The PDK used here is ASAP7 with modified .lib files: the timing, capacitance and power values were changed, while the .lef, .gds and wire RC files are unchanged. All results below are for the modified .lib, and differ from what the original PDK gives.

[src/rtl/instr_encoder_if.sv]
// instr_encoder_if: request, FIFO output and status bundle between an instruction producer and instr_encoder
interface instr_encoder_if #(parameter int DEPTH = 4);
  logic                     in_valid;
  logic                     in_ready;
  logic [2:0]               fmt;
  logic [2:0]               funct3;
  logic [6:0]               funct7;
  logic [4:0]               rd;
  logic [4:0]               rs1;
  logic [4:0]               rs2;
  logic [31:0]              imm;
  logic                     flush;
  logic                     instr_valid;
  logic                     instr_ready;
  logic [31:0]              instr;
  logic [$clog2(DEPTH):0]   count;
  logic                     err;
  logic [7:0]               err_cnt;
  modport master (
    output in_valid, fmt, funct3, funct7, rd, rs1, rs2, imm, flush, instr_ready,
    input  in_ready, instr_valid, instr, count, err, err_cnt
  );
  modport slave (
    input  in_valid, fmt, funct3, funct7, rd, rs1, rs2, imm, flush, instr_ready,
    output in_ready, instr_valid, instr, count, err, err_cnt
  );
endinterface

[src/rtl/instr_encoder.sv]
// instr_encoder: packs RV32 instruction fields into words, range-checks immediates, buffers words in a FIFO
module instr_encoder #(
  parameter int DEPTH = 4
) (
  input logic           clk,
  input logic           rst,
  instr_encoder_if.slave bus
);
  localparam int AW = $clog2(DEPTH);
  logic [31:0]        mem [DEPTH];
  logic [AW-1:0]      wp, rp;
  logic [AW:0]        cnt;
  logic               err_q;
  logic [7:0]         err_cnt_q;
  logic [31:0]        im, word;
  logic signed [31:0] si;
  logic [6:0]         op;
  logic               legal, acc, push, pop;
  assign im = bus.imm;
  assign si = bus.imm;
  always_comb begin
    op = bus.fmt == 3'd0 ? 7'b0110011 :
         bus.fmt == 3'd1 ? 7'b0010011 :
         bus.fmt == 3'd2 ? 7'b0100011 :
         bus.fmt == 3'd3 ? 7'b1100011 :
         bus.fmt == 3'd4 ? 7'b1101111 : 7'b0110111;
    word = bus.fmt == 3'd0 ? {bus.funct7, bus.rs2, bus.rs1, bus.funct3, bus.rd, op} :
           bus.fmt == 3'd1 ? {im[11:0], bus.rs1, bus.funct3, bus.rd, op} :
           bus.fmt == 3'd2 ? {im[11:5], bus.rs2, bus.rs1, bus.funct3, im[4:0], op} :
           bus.fmt == 3'd3 ? {im[12], im[10:5], bus.rs2, bus.rs1, bus.funct3, im[4:1], im[11], op} :
           bus.fmt == 3'd4 ? {im[20], im[10:1], im[11], im[19:12], bus.rd, op} :
           bus.fmt == 3'd5 ? {im[31:12], bus.rd, op} : 32'd0;
    legal = bus.fmt == 3'd0 ? 1'b1 :
            (bus.fmt == 3'd1 || bus.fmt == 3'd2) ? (si >= -2048 && si <= 2047) :
            bus.fmt == 3'd3 ? (si >= -4096 && si <= 4094 && !im[0]) :
            bus.fmt == 3'd4 ? (si >= -1048576 && si <= 1048574 && !im[0]) :
            bus.fmt == 3'd5 ? (im[11:0] == 12'd0) : 1'b0;
  end
  assign bus.in_ready    = cnt != (AW+1)'(DEPTH);
  assign bus.instr_valid = cnt != '0;
  assign bus.instr       = mem[rp];
  assign bus.count       = cnt;
  assign bus.err         = err_q;
  assign bus.err_cnt     = err_cnt_q;
  assign acc  = bus.in_valid && bus.in_ready;
  assign push = acc && legal;
  assign pop  = bus.instr_valid && bus.instr_ready;
  always_ff @(posedge clk) begin
    if (push) mem[wp] <= word;
  end
  // flush discards same-cycle push/pop but rejections are still counted
  always_ff @(posedge clk) begin
    if (!rst) begin
      wp        <= '0;
      rp        <= '0;
      cnt       <= '0;
      err_q     <= 1'b0;
      err_cnt_q <= '0;
    end else begin
      err_q <= acc && !legal;
      if (acc && !legal && err_cnt_q != 8'hFF) err_cnt_q <= err_cnt_q + 8'd1;
      if (bus.flush) begin
        wp  <= '0;
        rp  <= '0;
        cnt <= '0;
      end else begin
        if (push) wp <= wp + 1'b1;
        if (pop) rp <= rp + 1'b1;
        cnt <= cnt + (AW+1)'(push) - (AW+1)'(pop);
      end
    end
  end
endmodule
[src/flat_wrapper.sv]
// flat-port wrapper written by rule: the top's interface ports become plain ports
module instr_encoder_flat 
#(
  parameter int DEPTH = 4
)
  (clk, rst, bus_in_valid, bus_fmt, bus_funct3, bus_funct7, bus_rd, bus_rs1, bus_rs2, bus_imm, bus_flush, bus_instr_ready, bus_in_ready, bus_instr_valid, bus_instr, bus_count, bus_err, bus_err_cnt);
  instr_encoder_if #(.DEPTH(DEPTH)) bus_i ();
  input logic clk;
  input logic rst;
  input wire logic [$bits(bus_i.in_valid)-1:0] bus_in_valid;
  input wire logic [$bits(bus_i.fmt)-1:0] bus_fmt;
  input wire logic [$bits(bus_i.funct3)-1:0] bus_funct3;
  input wire logic [$bits(bus_i.funct7)-1:0] bus_funct7;
  input wire logic [$bits(bus_i.rd)-1:0] bus_rd;
  input wire logic [$bits(bus_i.rs1)-1:0] bus_rs1;
  input wire logic [$bits(bus_i.rs2)-1:0] bus_rs2;
  input wire logic [$bits(bus_i.imm)-1:0] bus_imm;
  input wire logic [$bits(bus_i.flush)-1:0] bus_flush;
  input wire logic [$bits(bus_i.instr_ready)-1:0] bus_instr_ready;
  output wire logic [$bits(bus_i.in_ready)-1:0] bus_in_ready;
  output wire logic [$bits(bus_i.instr_valid)-1:0] bus_instr_valid;
  output wire logic [$bits(bus_i.instr)-1:0] bus_instr;
  output wire logic [$bits(bus_i.count)-1:0] bus_count;
  output wire logic [$bits(bus_i.err)-1:0] bus_err;
  output wire logic [$bits(bus_i.err_cnt)-1:0] bus_err_cnt;
  assign bus_i.in_valid = bus_in_valid;
  assign bus_i.fmt = bus_fmt;
  assign bus_i.funct3 = bus_funct3;
  assign bus_i.funct7 = bus_funct7;
  assign bus_i.rd = bus_rd;
  assign bus_i.rs1 = bus_rs1;
  assign bus_i.rs2 = bus_rs2;
  assign bus_i.imm = bus_imm;
  assign bus_i.flush = bus_flush;
  assign bus_i.instr_ready = bus_instr_ready;
  assign bus_in_ready = bus_i.in_ready;
  assign bus_instr_valid = bus_i.instr_valid;
  assign bus_instr = bus_i.instr;
  assign bus_count = bus_i.count;
  assign bus_err = bus_i.err;
  assign bus_err_cnt = bus_i.err_cnt;
  instr_encoder #(.DEPTH(DEPTH)) u_core (.clk(clk), .rst(rst), .bus(bus_i));
endmodule
[config.mk]
export PLATFORM = asap7
export DESIGN_NAME = instr_encoder_flat
export DESIGN_NICKNAME = d
export VERILOG_FILES = /design/src/rtl/instr_encoder_if.sv /design/src/rtl/instr_encoder.sv /design/src/flat_wrapper.sv
export SDC_FILE = /design/constraint.sdc
export NUM_CORES = 1
export LEC_CHECK = 0
export ABC_AREA = 1
export BUFFER_PORTS_ARGS = -buffer_cell BUFx4_ASAP7_75t_R
export CAP_MARGIN = 10
export CELL_PAD_IN_SITES_DETAIL_PLACEMENT = 1
export CELL_PAD_IN_SITES_GLOBAL_PLACEMENT = 1
export CORE_ASPECT_RATIO = 0.75
export CORE_MARGIN = 1
export CORE_UTILIZATION = 40
export CORNER = TC
export CTS_CLUSTER_SIZE = 25
export DETAILED_ROUTE_END_ITERATION = 10
export GPL_ROUTABILITY_DRIVEN = 1
export PLACE_DENSITY_LB_ADDON = 0.08
export REMOVE_ABC_BUFFERS = 1
export SLEW_MARGIN = 20
export SYNTH_ARGS = -nofsm -noshare
export SYNTH_HDL_FRONTEND = slang
export SYNTH_SLANG_ARGS = --single-unit
export TC_NLDM_LIB_FILES = /design/modified/asap7sc7p5t_AO_RVT_TT_nldm_211120.lib /design/modified/asap7sc7p5t_INVBUF_RVT_TT_nldm_220122.lib /design/modified/asap7sc7p5t_OA_RVT_TT_nldm_211120.lib /design/modified/asap7sc7p5t_SIMPLE_RVT_TT_nldm_211120.lib /design/modified/asap7sc7p5t_SEQ_RVT_TT_nldm_220123.lib
[constraint.sdc]
# times in ps, capacitances in fF
create_clock -name clk -period 185 [get_ports clk]
set_input_delay 0 -clock clk [delete_from_list [all_inputs] [get_ports clk]]
set_output_delay 0 -clock clk [all_outputs]
set_load 10 [all_outputs]
[asap7_excerpts/config.mk]
# Some lines of asap7/config.mk
# A value set with ?= is a default, which the design's own settings replace.
export DONT_USE_CELLS          = *x1p*_ASAP7* *xp*_ASAP7*
export DONT_USE_CELLS          += SDF* ICG*
export IO_PLACER_H             ?= M4
export IO_PLACER_V             ?= M5
export PLACE_DENSITY ?= 0.60
export MIN_ROUTING_LAYER       ?= M2
export MIN_CLK_ROUTING_LAYER   ?= M4
export MAX_ROUTING_LAYER       ?= M7
[asap7_excerpts/tech.lef]
# Some lines of asap7/lef/asap7_tech_1x_201209.lef
LAYER M1
  TYPE ROUTING ;
  DIRECTION VERTICAL ;
  PITCH 0.036 ;
  WIDTH 0.018 ;
END M1
LAYER M2
  TYPE ROUTING ;
  DIRECTION HORIZONTAL ;
  WIDTH 0.018 ;
  PITCH 0.045 0.036 ;
END M2
LAYER M3
  TYPE ROUTING ;
  DIRECTION VERTICAL ;
  PITCH 0.036 ;
  WIDTH 0.018 ;
END M3
LAYER M4
  TYPE ROUTING ;
  DIRECTION HORIZONTAL ;
  PITCH 0.048 ;
  WIDTH 0.024 ;
END M4
LAYER M5
  TYPE ROUTING ;
  DIRECTION VERTICAL ;
  PITCH 0.048 ;
  WIDTH 0.024 ;
END M5
LAYER M6
  TYPE ROUTING ;
  DIRECTION HORIZONTAL ;
  PITCH 0.064 ;
  WIDTH 0.032 ;
END M6
LAYER M7
  TYPE ROUTING ;
  DIRECTION VERTICAL ;
  PITCH 0.064 ;
  WIDTH 0.032 ;
  TYPE ROUTING ;
  DIRECTION VERTICAL ;
END M7
# Some lines of asap7/lef/asap7sc7p5t_28_R_1x_220121a.lef
SITE asap7sc7p5t
  CLASS CORE ;
  SIZE 0.054 BY 0.270 ;
END asap7sc7p5t
[asap7_excerpts/setRC.tcl]
# Some lines of asap7/setRC.tcl
# Resistance in kohm and capacitance in fF, per um of wire. Final timing uses extracted values instead.
set_layer_rc -layer M2 -resistance 4.62311E-02 -capacitance 1.84542E-01
set_layer_rc -layer M3 -resistance 3.63251E-02 -capacitance 1.53955E-01
set_layer_rc -layer M4 -resistance 2.03083E-02 -capacitance 1.89434E-01
set_layer_rc -layer M5 -resistance 1.93005E-02 -capacitance 1.71593E-01
set_layer_rc -layer M6 -resistance 1.18619E-02 -capacitance 1.76146E-01
set_layer_rc -layer M7 -resistance 1.25311E-02 -capacitance 1.47030E-01
set_wire_rc -signal -resistance 3.23151E-02 -capacitance 1.73323E-01
set_wire_rc -clock -resistance 5.13971E-02 -capacitance 1.44549E-01
[asap7_excerpts/modified/cells.lib]
/* modified .lib: these are not the original PDK's values */
/* An excerpt, not the whole library; the values are the modified ones that the flow read. It holds,
   for a selection of cell families, the type with the most total area after synthesis of run 1. It
   also covers part of the worst setup path after layout of run 1. Some of that path's arcs have
   their delay table, with only the index points near the path's slews and loads. Where several
   tables fit an arc's edges, the slowest sets its delay; tables that set no delay on this path are
   left out. The other tables are samples, cut to their first index points. Units and nominal
   conditions, the same in each file, are given once. Everything else is left out. */
/* /design/modified/asap7sc7p5t_AO_RVT_TT_nldm_211120.lib (modified) */
library (asap7sc7p5t_AO_RVT_TT_nldm_211120) {
  delay_model : table_lookup;
  capacitive_load_unit (1,ff);
  leakage_power_unit : "1pW";
  time_unit : "1ps";
  voltage_unit : "1V";
  nom_voltage : 0.7;
  lu_table_template (delay_template_7x7_x1) {
    variable_1 : input_net_transition;
    variable_2 : total_output_net_capacitance;
  }
  power_lut_template (power_template_7x7_x1) {
    variable_1 : input_transition_time;
    variable_2 : total_output_net_capacitance;
  }
  cell (AO21x1_ASAP7_75t_R) {
    area : 0.08748;
    leakage_power () {
      value : 112.84;
    }
    pin (Y) {
      direction : output;
      function : "(A1 * A2) + (B)";
      timing () {
        related_pin : "A2";
        timing_sense : positive_unate;
        timing_type : combinational;
        cell_fall (delay_template_7x7_x1) {
          index_1 ("20, 40, 80");
          index_2 ("0.72, 1.44");
          values ( \
            "12.6028, 14.2292", \
            "15.2691, 16.9653", \
            "18.9727, 20.726" \
          );
        }
      }
      timing () {
        related_pin : "B";
        timing_sense : positive_unate;
        timing_type : combinational;
        when : "(!A1 * A2)";
        cell_fall (delay_template_7x7_x1) {
          index_1 ("5, 10");
          index_2 ("1.44, 2.88, 5.76");
          values ( \
            "12.885, 15.7291, 20.9519", \
            "13.5593, 16.4016, 21.6276" \
          );
        }
      }
      internal_power () {
        related_pin : "B";
        when : "(!A1 * !A2)";
        rise_power (power_template_7x7_x1) {
          index_1 ("5, 10");
          index_2 ("0.72, 1.44, 2.88");
          values ( \
            "0.0970291, 0.100921, 0.104107", \
            "0.0930355, 0.0967075, 0.100011" \
          );
        }
      }
    }
    pin (A1) {
      direction : input;
      capacitance : 0.711712;
    }
    pin (A2) {
      direction : input;
      capacitance : 0.729626;
    }
    pin (B) {
      direction : input;
      capacitance : 0.730543;
    }
  }
}
/* /design/modified/asap7sc7p5t_INVBUF_RVT_TT_nldm_220122.lib (modified) */
library (asap7sc7p5t_INVBUF_RVT_TT_nldm_211120) {
  lu_table_template (delay_template_7x7_x1) {
    variable_1 : input_net_transition;
    variable_2 : total_output_net_capacitance;
  }
  cell (BUFx24_ASAP7_75t_R) {
    area : 0.4374;
    pin (Y) {
      direction : output;
      function : "A";
      timing () {
        related_pin : "A";
        timing_sense : positive_unate;
        timing_type : combinational;
        cell_fall (delay_template_7x7_x1) {
          index_1 ("20, 40, 80");
          index_2 ("23.04, 46.08");
          values ( \
            "27.7829, 32.1297", \
            "33.9221, 38.2768", \
            "43.6357, 48.1517" \
          );
        }
      }
    }
    pin (A) {
      direction : input;
      capacitance : 2.42077;
    }
  }
  cell (BUFx2_ASAP7_75t_R) {
    area : 0.0729;
    leakage_power () {
      value : 111.869;
    }
    pin (Y) {
      direction : output;
      function : "A";
    }
    pin (A) {
      direction : input;
      capacitance : 0.550307;
    }
  }
  cell (BUFx6f_ASAP7_75t_R) {
    area : 0.1458;
    pin (Y) {
      direction : output;
      function : "A";
      timing () {
        related_pin : "A";
        timing_sense : positive_unate;
        timing_type : combinational;
        cell_rise (delay_template_7x7_x1) {
          index_1 ("10, 20, 40");
          index_2 ("5.76, 11.52, 23.04");
          values ( \
            "15.8226, 19.3998, 26.0749", \
            "18.591, 22.1534, 28.8226", \
            "22.8402, 26.4417, 33.1442" \
          );
        }
      }
    }
    pin (A) {
      direction : input;
      capacitance : 1.23896;
    }
  }
  cell (INVx1_ASAP7_75t_R) {
    area : 0.04374;
    leakage_power () {
      value : 62.9253;
    }
    pin (Y) {
      direction : output;
      function : "!A";
      timing () {
        related_pin : "A";
        timing_sense : negative_unate;
        timing_type : combinational;
        cell_rise (delay_template_7x7_x1) {
          index_1 ("5, 10, 20");
          index_2 ("0.72, 1.44");
          values ( \
            "6.63086, 9.4476", \
            "8.35139, 11.1513", \
            "11.1295, 14.6579" \
          );
        }
      }
    }
    pin (A) {
      direction : input;
      capacitance : 0.936091;
    }
  }
}
/* /design/modified/asap7sc7p5t_OA_RVT_TT_nldm_211120.lib (modified) */
library (asap7sc7p5t_OA_RVT_TT_nldm_211120) {
  lu_table_template (delay_template_7x7_x1) {
    variable_1 : input_net_transition;
    variable_2 : total_output_net_capacitance;
  }
  power_lut_template (power_template_7x7_x1) {
    variable_1 : input_transition_time;
    variable_2 : total_output_net_capacitance;
  }
  cell (OAI21x1_ASAP7_75t_R) {
    area : 0.11664;
    leakage_power () {
      value : 170.904;
    }
    pin (Y) {
      direction : output;
      function : "(!A1 * !A2) + (!B)";
      timing () {
        related_pin : "A1";
        timing_sense : negative_unate;
        timing_type : combinational;
        cell_rise (delay_template_7x7_x1) {
          index_1 ("5, 10, 20");
          index_2 ("0.72, 1.44");
          values ( \
            "6.30228, 8.04065", \
            "7.22765, 8.98347", \
            "9.14707, 10.994" \
          );
        }
      }
      internal_power () {
        related_pin : "B";
        when : "(!A1 * A2)";
        rise_power (power_template_7x7_x1) {
          index_1 ("5, 10, 20");
          index_2 ("0.72, 1.44");
          values ( \
            "0.306014, 0.309301", \
            "0.297101, 0.303053", \
            "0.293227, 0.294967" \
          );
        }
      }
    }
    pin (A1) {
      direction : input;
      capacitance : 1.23476;
    }
    pin (A2) {
      direction : input;
      capacitance : 1.05727;
    }
    pin (B) {
      direction : input;
      capacitance : 1.38827;
    }
  }
}
/* /design/modified/asap7sc7p5t_SIMPLE_RVT_TT_nldm_211120.lib (modified) */
library (asap7sc7p5t_SIMPLE_RVT_TT_nldm_211120) {
  lu_table_template (delay_template_7x7_x1) {
    variable_1 : input_net_transition;
    variable_2 : total_output_net_capacitance;
  }
  cell (AND2x2_ASAP7_75t_R) {
    area : 0.08748;
    leakage_power () {
      value : 106.348;
    }
    pin (Y) {
      direction : output;
      function : "(A * B)";
      timing () {
        related_pin : "A";
        timing_sense : positive_unate;
        timing_type : combinational;
        cell_rise (delay_template_7x7_x1) {
          index_1 ("5, 10, 20");
          index_2 ("1.44, 2.88, 5.76");
          values ( \
            "15.8935, 18.8242, 23.9161", \
            "16.8842, 19.8061, 24.9176", \
            "18.7724, 21.6893, 26.7878" \
          );
        }
      }
    }
    pin (A) {
      direction : input;
      capacitance : 0.662157;
    }
    pin (B) {
      direction : input;
      capacitance : 0.721061;
    }
  }
  cell (NAND2x1_ASAP7_75t_R) {
    area : 0.08748;
    leakage_power () {
      value : 83.0243;
    }
    pin (Y) {
      direction : output;
      function : "(!A) + (!B)";
      timing () {
        related_pin : "B";
        timing_sense : negative_unate;
        timing_type : combinational;
        cell_rise (delay_template_7x7_x1) {
          index_1 ("5, 10, 20");
          index_2 ("1.44, 2.88");
          values ( \
            "7.57852, 11.4471", \
            "8.69128, 12.5679", \
            "11.0747, 14.95" \
          );
        }
      }
    }
    pin (A) {
      direction : input;
      capacitance : 1.0793;
    }
    pin (B) {
      direction : input;
      capacitance : 1.07946;
    }
  }
  cell (NOR2x1_ASAP7_75t_R) {
    area : 0.08748;
    leakage_power () {
      value : 96.8341;
    }
    pin (Y) {
      direction : output;
      function : "(!A * !B)";
      timing () {
        related_pin : "A";
        timing_sense : negative_unate;
        timing_type : combinational;
        cell_rise (delay_template_7x7_x1) {
          index_1 ("5, 10");
          index_2 ("0.72, 1.44");
          values ( \
            "6.17244, 8.03836", \
            "7.17242, 9.05307" \
          );
        }
      }
    }
    pin (A) {
      direction : input;
      capacitance : 1.472;
    }
    pin (B) {
      direction : input;
      capacitance : 1.49525;
    }
  }
  cell (OR2x6_ASAP7_75t_R) {
    area : 0.17496;
    leakage_power () {
      value : 481.78;
    }
    pin (Y) {
      direction : output;
      function : "(A) + (B)";
      timing () {
        related_pin : "A";
        timing_sense : positive_unate;
        timing_type : combinational;
        cell_rise (delay_template_7x7_x1) {
          index_1 ("5, 10");
          index_2 ("2.88, 5.76, 11.52");
          values ( \
            "18.827, 21.4605, 25.9163", \
            "20.4445, 23.0732, 27.5211" \
          );
        }
      }
    }
    pin (A) {
      direction : input;
      capacitance : 1.07777;
    }
    pin (B) {
      direction : input;
      capacitance : 1.0631;
    }
  }
  cell (XOR2x2_ASAP7_75t_R) {
    area : 0.16038;
    leakage_power () {
      value : 277.582;
    }
    pin (Y) {
      direction : output;
      function : "(A * !B) + (!A * B)";
      timing () {
        related_pin : "A";
        timing_sense : positive_unate;
        timing_type : combinational;
        when : "!B";
        cell_rise (delay_template_7x7_x1) {
          index_1 ("5, 10");
          index_2 ("1.44, 2.88");
          values ( \
            "14.3343, 16.7654", \
            "15.085, 17.5144" \
          );
        }
      }
    }
    pin (A) {
      direction : input;
      capacitance : 1.36284;
    }
    pin (B) {
      direction : input;
      capacitance : 1.43861;
    }
  }
}
/* /design/modified/asap7sc7p5t_SEQ_RVT_TT_nldm_220123.lib (modified) */
library (asap7sc7p5t_SEQ_RVT_TT_nldm_220123) {
  lu_table_template (delay_template_7x7) {
    variable_1 : input_net_transition;
    variable_2 : total_output_net_capacitance;
  }
  power_lut_template (passive_power_template_7x1) {
    variable_1 : input_transition_time;
  }
  cell (DFFHQNx1_ASAP7_75t_R) {
    area : 0.2916;
    leakage_power () {
      value : 172.303;
    }
    pin (QN) {
      direction : output;
      function : "IQN";
    }
    pin (CLK) {
      direction : input;
      capacitance : 0.550694;
      internal_power () {
        when : "(!D * !QN)";
        fall_power (passive_power_template_7x1) {
          index_1 ("5, 10, 20");
          values ( \
            "0.447593, 0.444916, 0.440315" \
          );
        }
      }
    }
    pin (D) {
      direction : input;
      capacitance : 0.648234;
    }
    ff (IQN,IQNN) {
      clocked_on : "CLK";
      next_state : "!D";
    }
  }
  cell (DFFHQNx2_ASAP7_75t_R) {
    area : 0.30618;
    pin (QN) {
      direction : output;
      function : "IQN";
      timing () {
        related_pin : "CLK";
        timing_sense : non_unate;
        timing_type : rising_edge;
        cell_fall (delay_template_7x7) {
          index_1 ("5, 10, 20");
          index_2 ("5.76, 11.52, 23.04");
          values ( \
            "47.7766, 56.8366, 71.3777", \
            "48.9311, 57.9921, 72.5393", \
            "51.1137, 60.1752, 74.7245" \
          );
        }
      }
    }
    pin (CLK) {
      direction : input;
      capacitance : 0.550836;
    }
    pin (D) {
      direction : input;
      capacitance : 0.648474;
    }
    ff (IQN,IQNN) {
      clocked_on : "CLK";
      next_state : "!D";
    }
  }
}
Results with the modified .lib:
# The excerpt's cells in the synthesized netlist of run 1
# cell n total_area_um2
set synth_cell_usage {}
lappend synth_cell_usage {DFFHQNx1 142 41.407}
lappend synth_cell_usage {OAI21x1 185 21.578}
lappend synth_cell_usage {AO21x1 197 17.234}
lappend synth_cell_usage {NAND2x1 46 4.024}
lappend synth_cell_usage {NOR2x1 45 3.937}
lappend synth_cell_usage {BUFx2 49 3.572}
lappend synth_cell_usage {AND2x2 39 3.412}
lappend synth_cell_usage {INVx1 65 2.843}
lappend synth_cell_usage {BUFx6f 8 1.166}
lappend synth_cell_usage {XOR2x2 7 1.123}
lappend synth_cell_usage {OR2x6 1 0.175}
lappend synth_cell_usage {{types not in the excerpt (22)} 111 14.580}
lappend synth_cell_usage {total 895 115.051}

# Worst setup path after layout of run 1, arc by arc
# Extracted parasitics: loads include the wires, and delays are computed at the effective capacitance, not at the whole load.
dict set report layout_path_start {
  kind {flip-flop to output port}
  launch_clk_at_ps 71.8
}
# cell arc edge_in_out wire_delay_in_ps input_transition_ps load_fF cell_delay_ps t_out_ps
set layout_path_arcs {}
lappend layout_path_arcs {DFFHQNx2 {CLK to QN} {rise to fall} 0.0 13.6 7.61 52.4 124.1}
lappend layout_path_arcs {BUFx24 {A to Y} {fall to fall} 0.5 32.2 31.30 29.0 153.6}
lappend layout_path_arcs {AO21x1 {A2 to Y} {fall to fall} 19.2 62.9 0.79 17.5 190.3}
lappend layout_path_arcs {AO21x1 {B to Y} {fall to fall} 0.1 6.3 1.58 13.3 203.6}
lappend layout_path_arcs {NAND2x1 {B to Y} {fall to rise} 0.2 8.6 1.48 8.4 212.3}
lappend layout_path_arcs {BUFx6f {A to Y} {rise to rise} 0.2 13.0 10.21 18.9 231.3}
dict set report layout_capture {
  t_arrival_ps 232.3
  t_required_ps 185.0
  setup_slack_ps -47.3
}

Results with the modified .lib:
==> run metrics, run 1 <==
clock transition at the registers of the reported paths=14 ps; setup TNS=-4640 ps; Die Y-Extent=16.7 um; I/O pin cnt=111; Compound-Gate Fraction of Synth Area=40.7%; total gr overflow=0; DR vias=10.3k; main combinational cell family by area after synthesis=compound AO/OA/AOI/OAI gates; DIE AREA=360 sq um; pin count of the biggest net entering global routing=32; Yosys Warn Count=1; pre-CTS setup slack=-24.2 ps; first-pass GRT wire length=5.49 mm; post-route ant nets=0; fin worst setup slack=-47.3 ps; combinational fraction of design power=33.2%; clock network fraction of design power=32.3%; most frequent cells after synthesis=AO21x1, OAI21x1, DFFHQNx1; slowest CP cell=DFFHQNx2; Synth async-reset ratio=0%; crit path buf inv count=2; clk sinks=142; Syn Std Cell Area=115 sq um; Primary FF master, synth=DFFHQNx1; Syn Area/Cell=0.129 sq um; Worst Hold Class=in2reg; number of synthesized register bits=142; Starting DRT DRC Count=149; Final period util=126%; Setup Skew=5.85 ps; crit end category=output pin; post-synthesis simple-gate area fraction=13.5%; hold slack=2.55 ps; top cells by area, synth=DFFHQNx1, OAI21x1, AO21x1; Leakage=0.162 uW; vias in the first global route=9819; Layout fillers=2016; Pwr Density=15900 nW/um^2; post-synthesis cell count=895; CP max FO=31; CP dominant cell by count=AO21x1; Worst Path Required=185 ps; violated checks=setup timing; CTS Buf Count=17; most frequent cell after synthesis=AO21x1; # Max-Cap Violations=0; hpwl dp=2.36 mm; Longest Clk Path Bufs=2; hold violation count in the final report=0; core area=285 sq um; sequential share of power=34.5%; Pins Over Slew Limit=0; slew margin rel.=73.7%; DP Area=135 sq um; design area=162 sq um; Clk Latency, worst-skew pair=72 ps; status=complete, but fails checks; DR DRC count=0; area leader, netlist=DFFHQNx1; share of cells above drive strength 1=41.9%; # nets final=1329; RSZ-0062 raised after global routing=yes; critical path class=reg2out; Pre-antenna DRT Iters=4; Crit path max-delay family=flip-flops; post-route minimum period=232 ps; adder-cell share of the synthesized area=0%; Sw Share=39.3%; Antenna Diode Count=0; Synth top area share=36.0%; vias per cell=7.47; register area share after synthesis=36.0%; Worst setup SP type=register; Routed WL per cell=2.67 um; gr usage total=12.3%; Worst EP arrival=232 ps; # H-tree levels=4; pin slew with the least headroom to its limit=84.3 ps; Initial Util=40.4%; I/O Buffers=110; endpoints failing setup=160; FP Rows=54; Worst VDD drop=6.51 mV; routed wire length=3.70 mm; Layout area overhead=41.0%; CTS tree=built; clock tree root buffer cell=BUFx4; Synth cell types=33; Final GP Congestion=0.551; Pint=1560 uW; xor-xnor portion of the synthesized cell area=1.12%; fmax=4300 MHz; post-layout util=56.9%; Switching Power=1010 uW; cells along the critical path=BUFx24, AO21x1, AO21x1, NAND2x1, BUFx6f; chip width=21.6 um; CP max stage delay=52 ps
## final cells by class
class	count	area (sq um)	area share [%]
well taps	108	3.15	1.94
repair buffers	420	44.4	27.3
flip-flops and latches	142	41.4	25.5
clock buffers	25	5.03	3.10
inverters	71	3.37	2.08
clock inverters	7	0.467	0.288
multi-input cells	612	64.4	39.7
## registers in the layout, indices dropped and copies added, names as in the netlist, named ones only
name / cells
u_core.mem: 124
u_core.bus.err_cnt: 8
u_core.bus.count: 3
u_core.rp: 2
u_core.wp: 2
u_core.bus.err: 1
## per-stage QoR
step | total power [uW] | std cells
global placement | 1640 | 1157
detailed placement | 1650 | 1157
finish | 2580 | 1385
floorplan | 1450 | 824
CTS | 2570 | 1369
global route | 2640 | 1385
## layer usage
layer / global-route usage (%) / wire length, um / vias to the layer above
M7: 0 / 0 / -
M6: 0 / 0 / 0
M5: 2.42 / 89 / 0
M4: 2.55 / 340 / 109
M3: 25.4 / 1830 / 674
M2: 29.1 / 1440 / 5753
M1: - / - / 3808
## worst reg2reg max path: stages (launching register included)
cell,delay (ps)
DFFHQNx1,37
AND2x2,21
NAND2x1,9
AND2x2,19
INVx2,10
AO31x2,17
BUFx6f,16
NOR2x2,20
NAND2x2,22
BUFx6f,25
OAI21x1,12
## worst paths after layout
check                 startpoint                end  slack, ps  depth (start not counted)
min reg2reg     u_core.mem[2][1]   u_core.mem[2][1]         33                          1
min                  bus_imm[27]  u_core.mem[3][27]          3                          6
max                     register      bus_instr[31]        -47                          5
max reg2reg  u_core.bus.count[0]  u_core.mem[2][26]        -34                         10
## kinds of logic after synthesis
| group | count (synthesis) |
|---|---|
| AOI/OAI and AO/OA | 443 |
| xor gates and xnor gates | 8 |
| buffers and inverters | 142 |
| DFF | 142 |
| and+or+nand+nor | 160 |
## power by group through the flow
stage	sequential (uW)	combinational (uW)	clock, uW
2_1_floorplan	904	542	0
3_3_place_gp	905	734	0
3_5_place_dp	907	742	0
4_1_cts	889	848	833
5_1_grt	893	887	860
6_report	889	855	832
## what timing repair did
item,4_1_cts,5_1_grt
cloned,13,7
endpoints found under the hold margin,126,0
pin swaps,55,52
hold buffers,151,0
setup buffers,17,13
gates resized for setup,128,32
endpoints found under the setup margin,161,172
## layout by cell type (no fill, tap or decap), types with 2 or more instances in the layout
cell | synthesis | layout
BUFx10 | 0 | 16
BUFx16f | 0 | 6
NAND3x1 | 11 | 11
NOR3x1 | 4 | 3
BUFx3 | 6 | 87
AO31x2 | 2 | 2
NAND2x1 | 46 | 43
AND2x2 | 39 | 34
INVx2 | 5 | 14
AND3x1 | 6 | 6
AO21x1 | 197 | 197
NOR2x1 | 45 | 44
AO32x1 | 10 | 10
BUFx12f | 4 | 18
BUFx2 | 49 | 153
INVx5 | 1 | 2
BUFx4 | 0 | 78
OR3x1 | 2 | 2
DFFHQNx1 | 142 | 141
NAND2x2 | 3 | 6
AOI21x1 | 16 | 16
INVx1 | 65 | 59
BUFx6f | 8 | 76
AOI22x1 | 18 | 18
OA21x2 | 9 | 9
AND2x4 | 0 | 5
OAI21x1 | 185 | 185
INVx3 | 0 | 2
NOR2x2 | 2 | 4
AOI211x1 | 3 | 3
XOR2x2 | 7 | 7
BUFx4f | 4 | 9
No activity file was read; power rests on OpenSTA's default activity.
==> run 2, diff against run 1 <==
Settings changed: CELL_PAD_IN_SITES_DETAIL_PLACEMENT 1 to 0.
Results with the modified .lib:
==> run 2 against run 1 <==
  * The flow still finishes with violations (setup timing)
  * Final cell count is 1.2% lower
  * Routed wire length decreased by 8.4%
  * Flip-flop and latch count is the same
  * Clock power is 4.7% higher
  * Global-route usage decreased by 0.93 points
  * Non-clock buffer count down 17
  * Sequential share of layout area increased by 0.28 points
  * Clock-buffer cell count decreased by 2
  * Critical path depth up 1
  * Setup slack better by 3.7 ps
==> run metrics, run 2 (synthesis results as in run 1) <==
CP dominant cell by count=OA21x2; M4 wire length=299 um; pin slew with the least headroom to its limit=83.1 ps; slew margin rel.=74.0%; clock transition at the registers of the reported paths=15 ps; first-pass GRT wire length=5.09 mm; # Max-Cap Violations=0; Starting DRT DRC Count=123; Worst EP arrival=229 ps; total gr overflow=0; Top Metal Used=M5; Final GP Congestion=0.551; Longest Clk Path Bufs=2; DIE AREA=360 sq um; placed cells=1157; hold slack=2.51 ps; R2R setup slack=-28 ps; Setup Skew=4.48 ps; I/O Buffers=110; slowest CP cell=DFFHQNx2; clk sinks=142; Final period util=124%; vias per cell=7.21; DR DRC count=0; chip width=21.6 um; M3 Routed Length=1.62 mm; # nets final=1312; # H-tree levels=4; DR vias=9867; Initial Util=40.4%; RSZ-0062 raised after global routing=yes; Clk Latency, worst-skew pair=71 ps; endpoints failing setup=168; most frequent cells in the layout=AO21x1, OAI21x1, BUFx2; status=complete, but fails checks; WL M2=1.38 mm; area of the multi-input gates=65.0 sq um; hold violation count in the final report=0; Leakage=0.157 uW; Layout area overhead=39.5%; cells along the critical path=BUFx3, BUFx16f, OA21x2, OA21x2, NOR2x2, BUFx6f; Die Y-Extent=16.7 um; core area=285 sq um; crit path buf inv count=3; FP Rows=54; share of cells above drive strength 1=41.3%; Reg2Reg Depth=9; vias in the first global route=9451; hpwl dp=2.26 mm; CP max FO=15; reg2reg start=u_core.bus.count[1]; CTS tree=built; most common cell after layout, fill and taps aside=AO21x1; Pwr Density=16200 nW/um^2; Worst setup SP type=register; fin worst setup slack=-43.6 ps; Worst VDD drop=7.18 mV; gr usage total=11.4%; routed wire length=3.39 mm; final std cells w/o fill=1368; Worst Path Required=185 ps; pin count of the biggest net entering global routing=32; WP depth=6; Largest Register=u_core.mem; Layout fillers=1440; Crit path max-delay family=buffers and inverters; crit end category=output pin; clock tree root buffer cell=BUFx4; Antenna Diode Count=0; Pre-antenna DRT Iters=4; Pins Over Slew Limit=0; Worst Hold Class=in2reg; CTS Buf Count=17; I/O pin cnt=111; post-route ant nets=0; CP max stage delay=53 ps; post-route minimum period=229 ps; violated checks=setup timing; Critical R2R Capture=u_core.mem[1][15]; Largest register FFs=124; Routed WL per cell=2.48 um; critical path class=reg2out; Sequential Area=41.4 sq um; Worst Setup EP=bus_instr[0]; fmax=4370 MHz
[run 2: cell types whose count changed in the layout (fill, tap and decap cells not counted), moves of 2 or more]
cell	delta
INVx1	+2
BUFx12f	-6
NOR2x2	+2
INVx3	+2
BUFx3	-7
BUFx4f	-5
BUFx16f	+2
BUFx6f	-2
NAND3x1	-4
INVx2	-3
NOR2x1	-2
NAND3x2	+4
[run 2: how the worst min path moves through the flow]
stage,cells past startpoint,start,endpoint,slack [ps]
after floorplan,1,rst,u_core.bus.err_cnt[7],7
after global placement,3,bus_rs1[1],u_core.mem[0][16],29
after detailed placement,3,bus_rs1[1],u_core.mem[0][16],29
after CTS,6,bus_imm[27],u_core.mem[0][27],0.05
after global routing,6,bus_imm[27],u_core.mem[0][27],0.9
final,6,bus_imm[27],u_core.mem[1][27],3
[run 2: what timing repair did]
action,4_1_cts,5_1_grt
resized for setup,128,27
hold endpoints to repair,126,0
pin swaps,41,31
hold buffers,152,0
endpoints found under the setup margin,159,169
gates cloned,10,5
setup buffers,8,9
[run 2: through the flow]
stage          worst slack [ps]  utilization [%]  setup TNS (ps)  area, sq um  total power (uW)
2_1_floorplan              -298                -          -31202          108              1450
3_3_place_gp              -20.1             47.4           -1995          135              1640
3_5_place_dp              -21.6             47.4           -2171          135              1650
4_1_cts                   -45.9             55.6           -3708          158              2600
5_1_grt                   -52.1             56.3           -4545          160              2670
6_report                  -43.6             56.3           -3579          160              2610
[run 2: final cells by class]
cell class / instances / area share, %
multi-input cells: 612 / 40.5
flip-flops and latches: 142 / 25.8
clock inverters: 9 / 0.409
inverters: 71 / 2.07
clock buffers: 23 / 3.17
well taps: 108 / 1.96
repair buffers: 403 / 26.1
[run 2: routing by layer]
layer  vias to the layer above  track usage [%]
M7                           -                0
M6                           0                0
M5                           0             2.40
M4                         108             2.77
M3                         577             22.9
M2                        5410             27.1
M1                        3772                -
[run 2: power breakdown]
group / total (uW) / internal, uW / switching (uW)
combinational: 847 / 324 / 522
sequential: 887 / 827 / 60.1
clock: 871 / 427 / 444
[run 2: worst min-delay path, cell delays in order]
cell and delay (ps):
BUFx2 12, BUFx4 22, BUFx3 15, AOI21x1 6, BUFx2 20, OAI21x1 7
==> run 3, diff against run 2 <==
Clock period 185 ps to 290 ps, I/O delays scaled along.
Results with the modified .lib:
==> run 3 against run 2 <==
  * The flow now finishes without violations
  * Hold slack better by 0.72 ps
  * First-iteration DRC count grew 27%
  * Combinational power shrank 41%
  * Register-to-register slack improved by 45 ps
  * Critical path depth down 1
  * Critical path type unchanged
  * Largest power group unchanged
  * Highest routed layer unchanged
==> run metrics, run 3 (synthesis results as in run 1) <==
core area=285 sq um; routed wire length=3.12 mm; combinational fraction of design power=32.3%; Pins Over Slew Limit=0; Sw Share=41.1%; DP Area=125 sq um; design area=145 sq um; Pint=915 uW; Layout fillers=1523; vias per cell=7.36; hold slack=3.24 ps; DR DRC count=0; Die Y-Extent=16.7 um; Largest Register=u_core.mem; endpoints failing setup=0; gr usage total=10.5%; RSZ-0062 raised after global routing=no; I/O Buffers=110; most common cell after layout, fill and taps aside=BUFx2; clock transition at the registers of the reported paths=15 ps; Leakage=0.126 uW; cells along the critical path=BUFx4, AO21x1, AO21x1, NAND2x1, BUFx4; Setup Skew=5.08 ps; # H-tree levels=4; post-CTS setup buffer count=0; # nets final=1246; fin worst setup slack=14.1 ps; I/O pin cnt=111; fmax=3620 MHz; Worst VDD drop=3.37 mV; CTS Buf Count=17; Final period util=95.1%; CP max FO=62; chip width=21.6 um; pre-CTS setup slack=20.9 ps; post-route minimum period=276 ps; FP Rows=54; Initial Util=40.4%; clock network fraction of design power=31.3%; pin slew with the least headroom to its limit=160 ps; clock tree root buffer cell=BUFx4; pin count of the biggest net entering global routing=63; Worst Hold Class=in2reg; Starting DRT DRC Count=156; status=completed; clk sinks=142; critical path class=reg2out; Final GP Congestion=0.557; crit end category=output pin; area of the multi-input gates=63.7 sq um; slowest CP cell=BUFx4; post-route ant nets=0; R2R setup slack=17 ps; Worst setup SP type=register; DR vias=9582; hold violation count in the final report=0; Clk Latency, worst-skew pair=72 ps; slew margin rel.=49.9%; total power=1550 uW; Switching Power=639 uW; Routed WL per cell=2.40 um; share of cells above drive strength 1=37.0%; Worst Path Required=290 ps; Longest Clk Path Bufs=2; hpwl dp=2.08 mm; Pwr Density=10700 nW/um^2; Pre-antenna DRT Iters=3; sequential share of power=36.4%; total gr overflow=0; most frequent cells in the layout=BUFx2, AO21x1, OAI21x1; CP max stage delay=58 ps; CTS tree=built; DIE AREA=360 sq um; first-pass GRT wire length=4.74 mm; Sequential Area=41.4 sq um; vias in the first global route=9059; # Max-Cap Violations=0; Antenna Diode Count=0; Largest register FFs=124; Worst EP arrival=276 ps; Layout area overhead=25.9%
==> run 3: final timing paths <==
kind,start,end,depth (start not counted)
min,bus_imm[0],u_core.mem[0][7],6
min reg2reg,u_core.mem[3][1],u_core.mem[3][1],1
max reg2reg,u_core.bus.count[1],u_core.mem[0][24],9
max,register,bus_instr[31],5
==> run 3: per-layer routing <==
metal | part of all wire [%] | up-vias | routed length [um] | track usage [%]
M1 | - | 3643 | - | -
M2 | 41 | 5323 | 1270 | 24.9
M3 | 49 | 520 | 1520 | 21.3
M4 | 7.7 | 96 | 240 | 2.47
M5 | 2.7 | 0 | 84 | 2.48
M6 | 0 | 0 | 0 | 0
M7 | 0 | - | 0 | 0
==> run 3: timing repair <==
| item | 4_1_cts | 5_1_grt |
|---|---|---|
| hold buffers | 199 | 1 |
| setup endpoints to repair | 0 | 5 |
| gates resized for setup | 0 | 1 |
| hold endpoints to repair | 130 | 4 |
==> run 3: stage by stage <==
step	setup TNS, ps	utilization (%)	instances
5_1_grt	0	50.8	1302
3_5_place_dp	0	44.0	1069
6_report	0	50.8	1302
4_1_cts	0	50.7	1300
2_1_floorplan	-13809	-	824
3_3_place_gp	0	44.0	1069
==> run 3: area by class of cell <==
type | instances | share of cell area (%)
Timing Repair Buffer | 337 | 19.7
Clock inverter | 11 | 0.574
Multi-Input combinational cell | 612 | 44.0
Sequential cell | 142 | 28.6
Tap cell | 108 | 2.18
Clock buffer | 21 | 2.65
Inverter | 71 | 2.25
==> run 3: power groups by stage <==
stage	sequential [uW]	combinational [uW]	clock [uW]
floorplan	577	346	0
global placement	579	451	0
detailed placement	579	454	0
CTS	566	503	490
global route	568	522	506
finish	566	502	486
==> run 3: critical path, delay by kind of cell, from the launching register on <==
| kind | cells | cell delay [ps] |
|---|---|---|
| flip-flops | 1 | 43 |
| buffers and inverters | 2 | 86 |
| AND/OR/NAND/NOR | 1 | 8 |
| AO/OA/AOI/OAI | 2 | 36 |
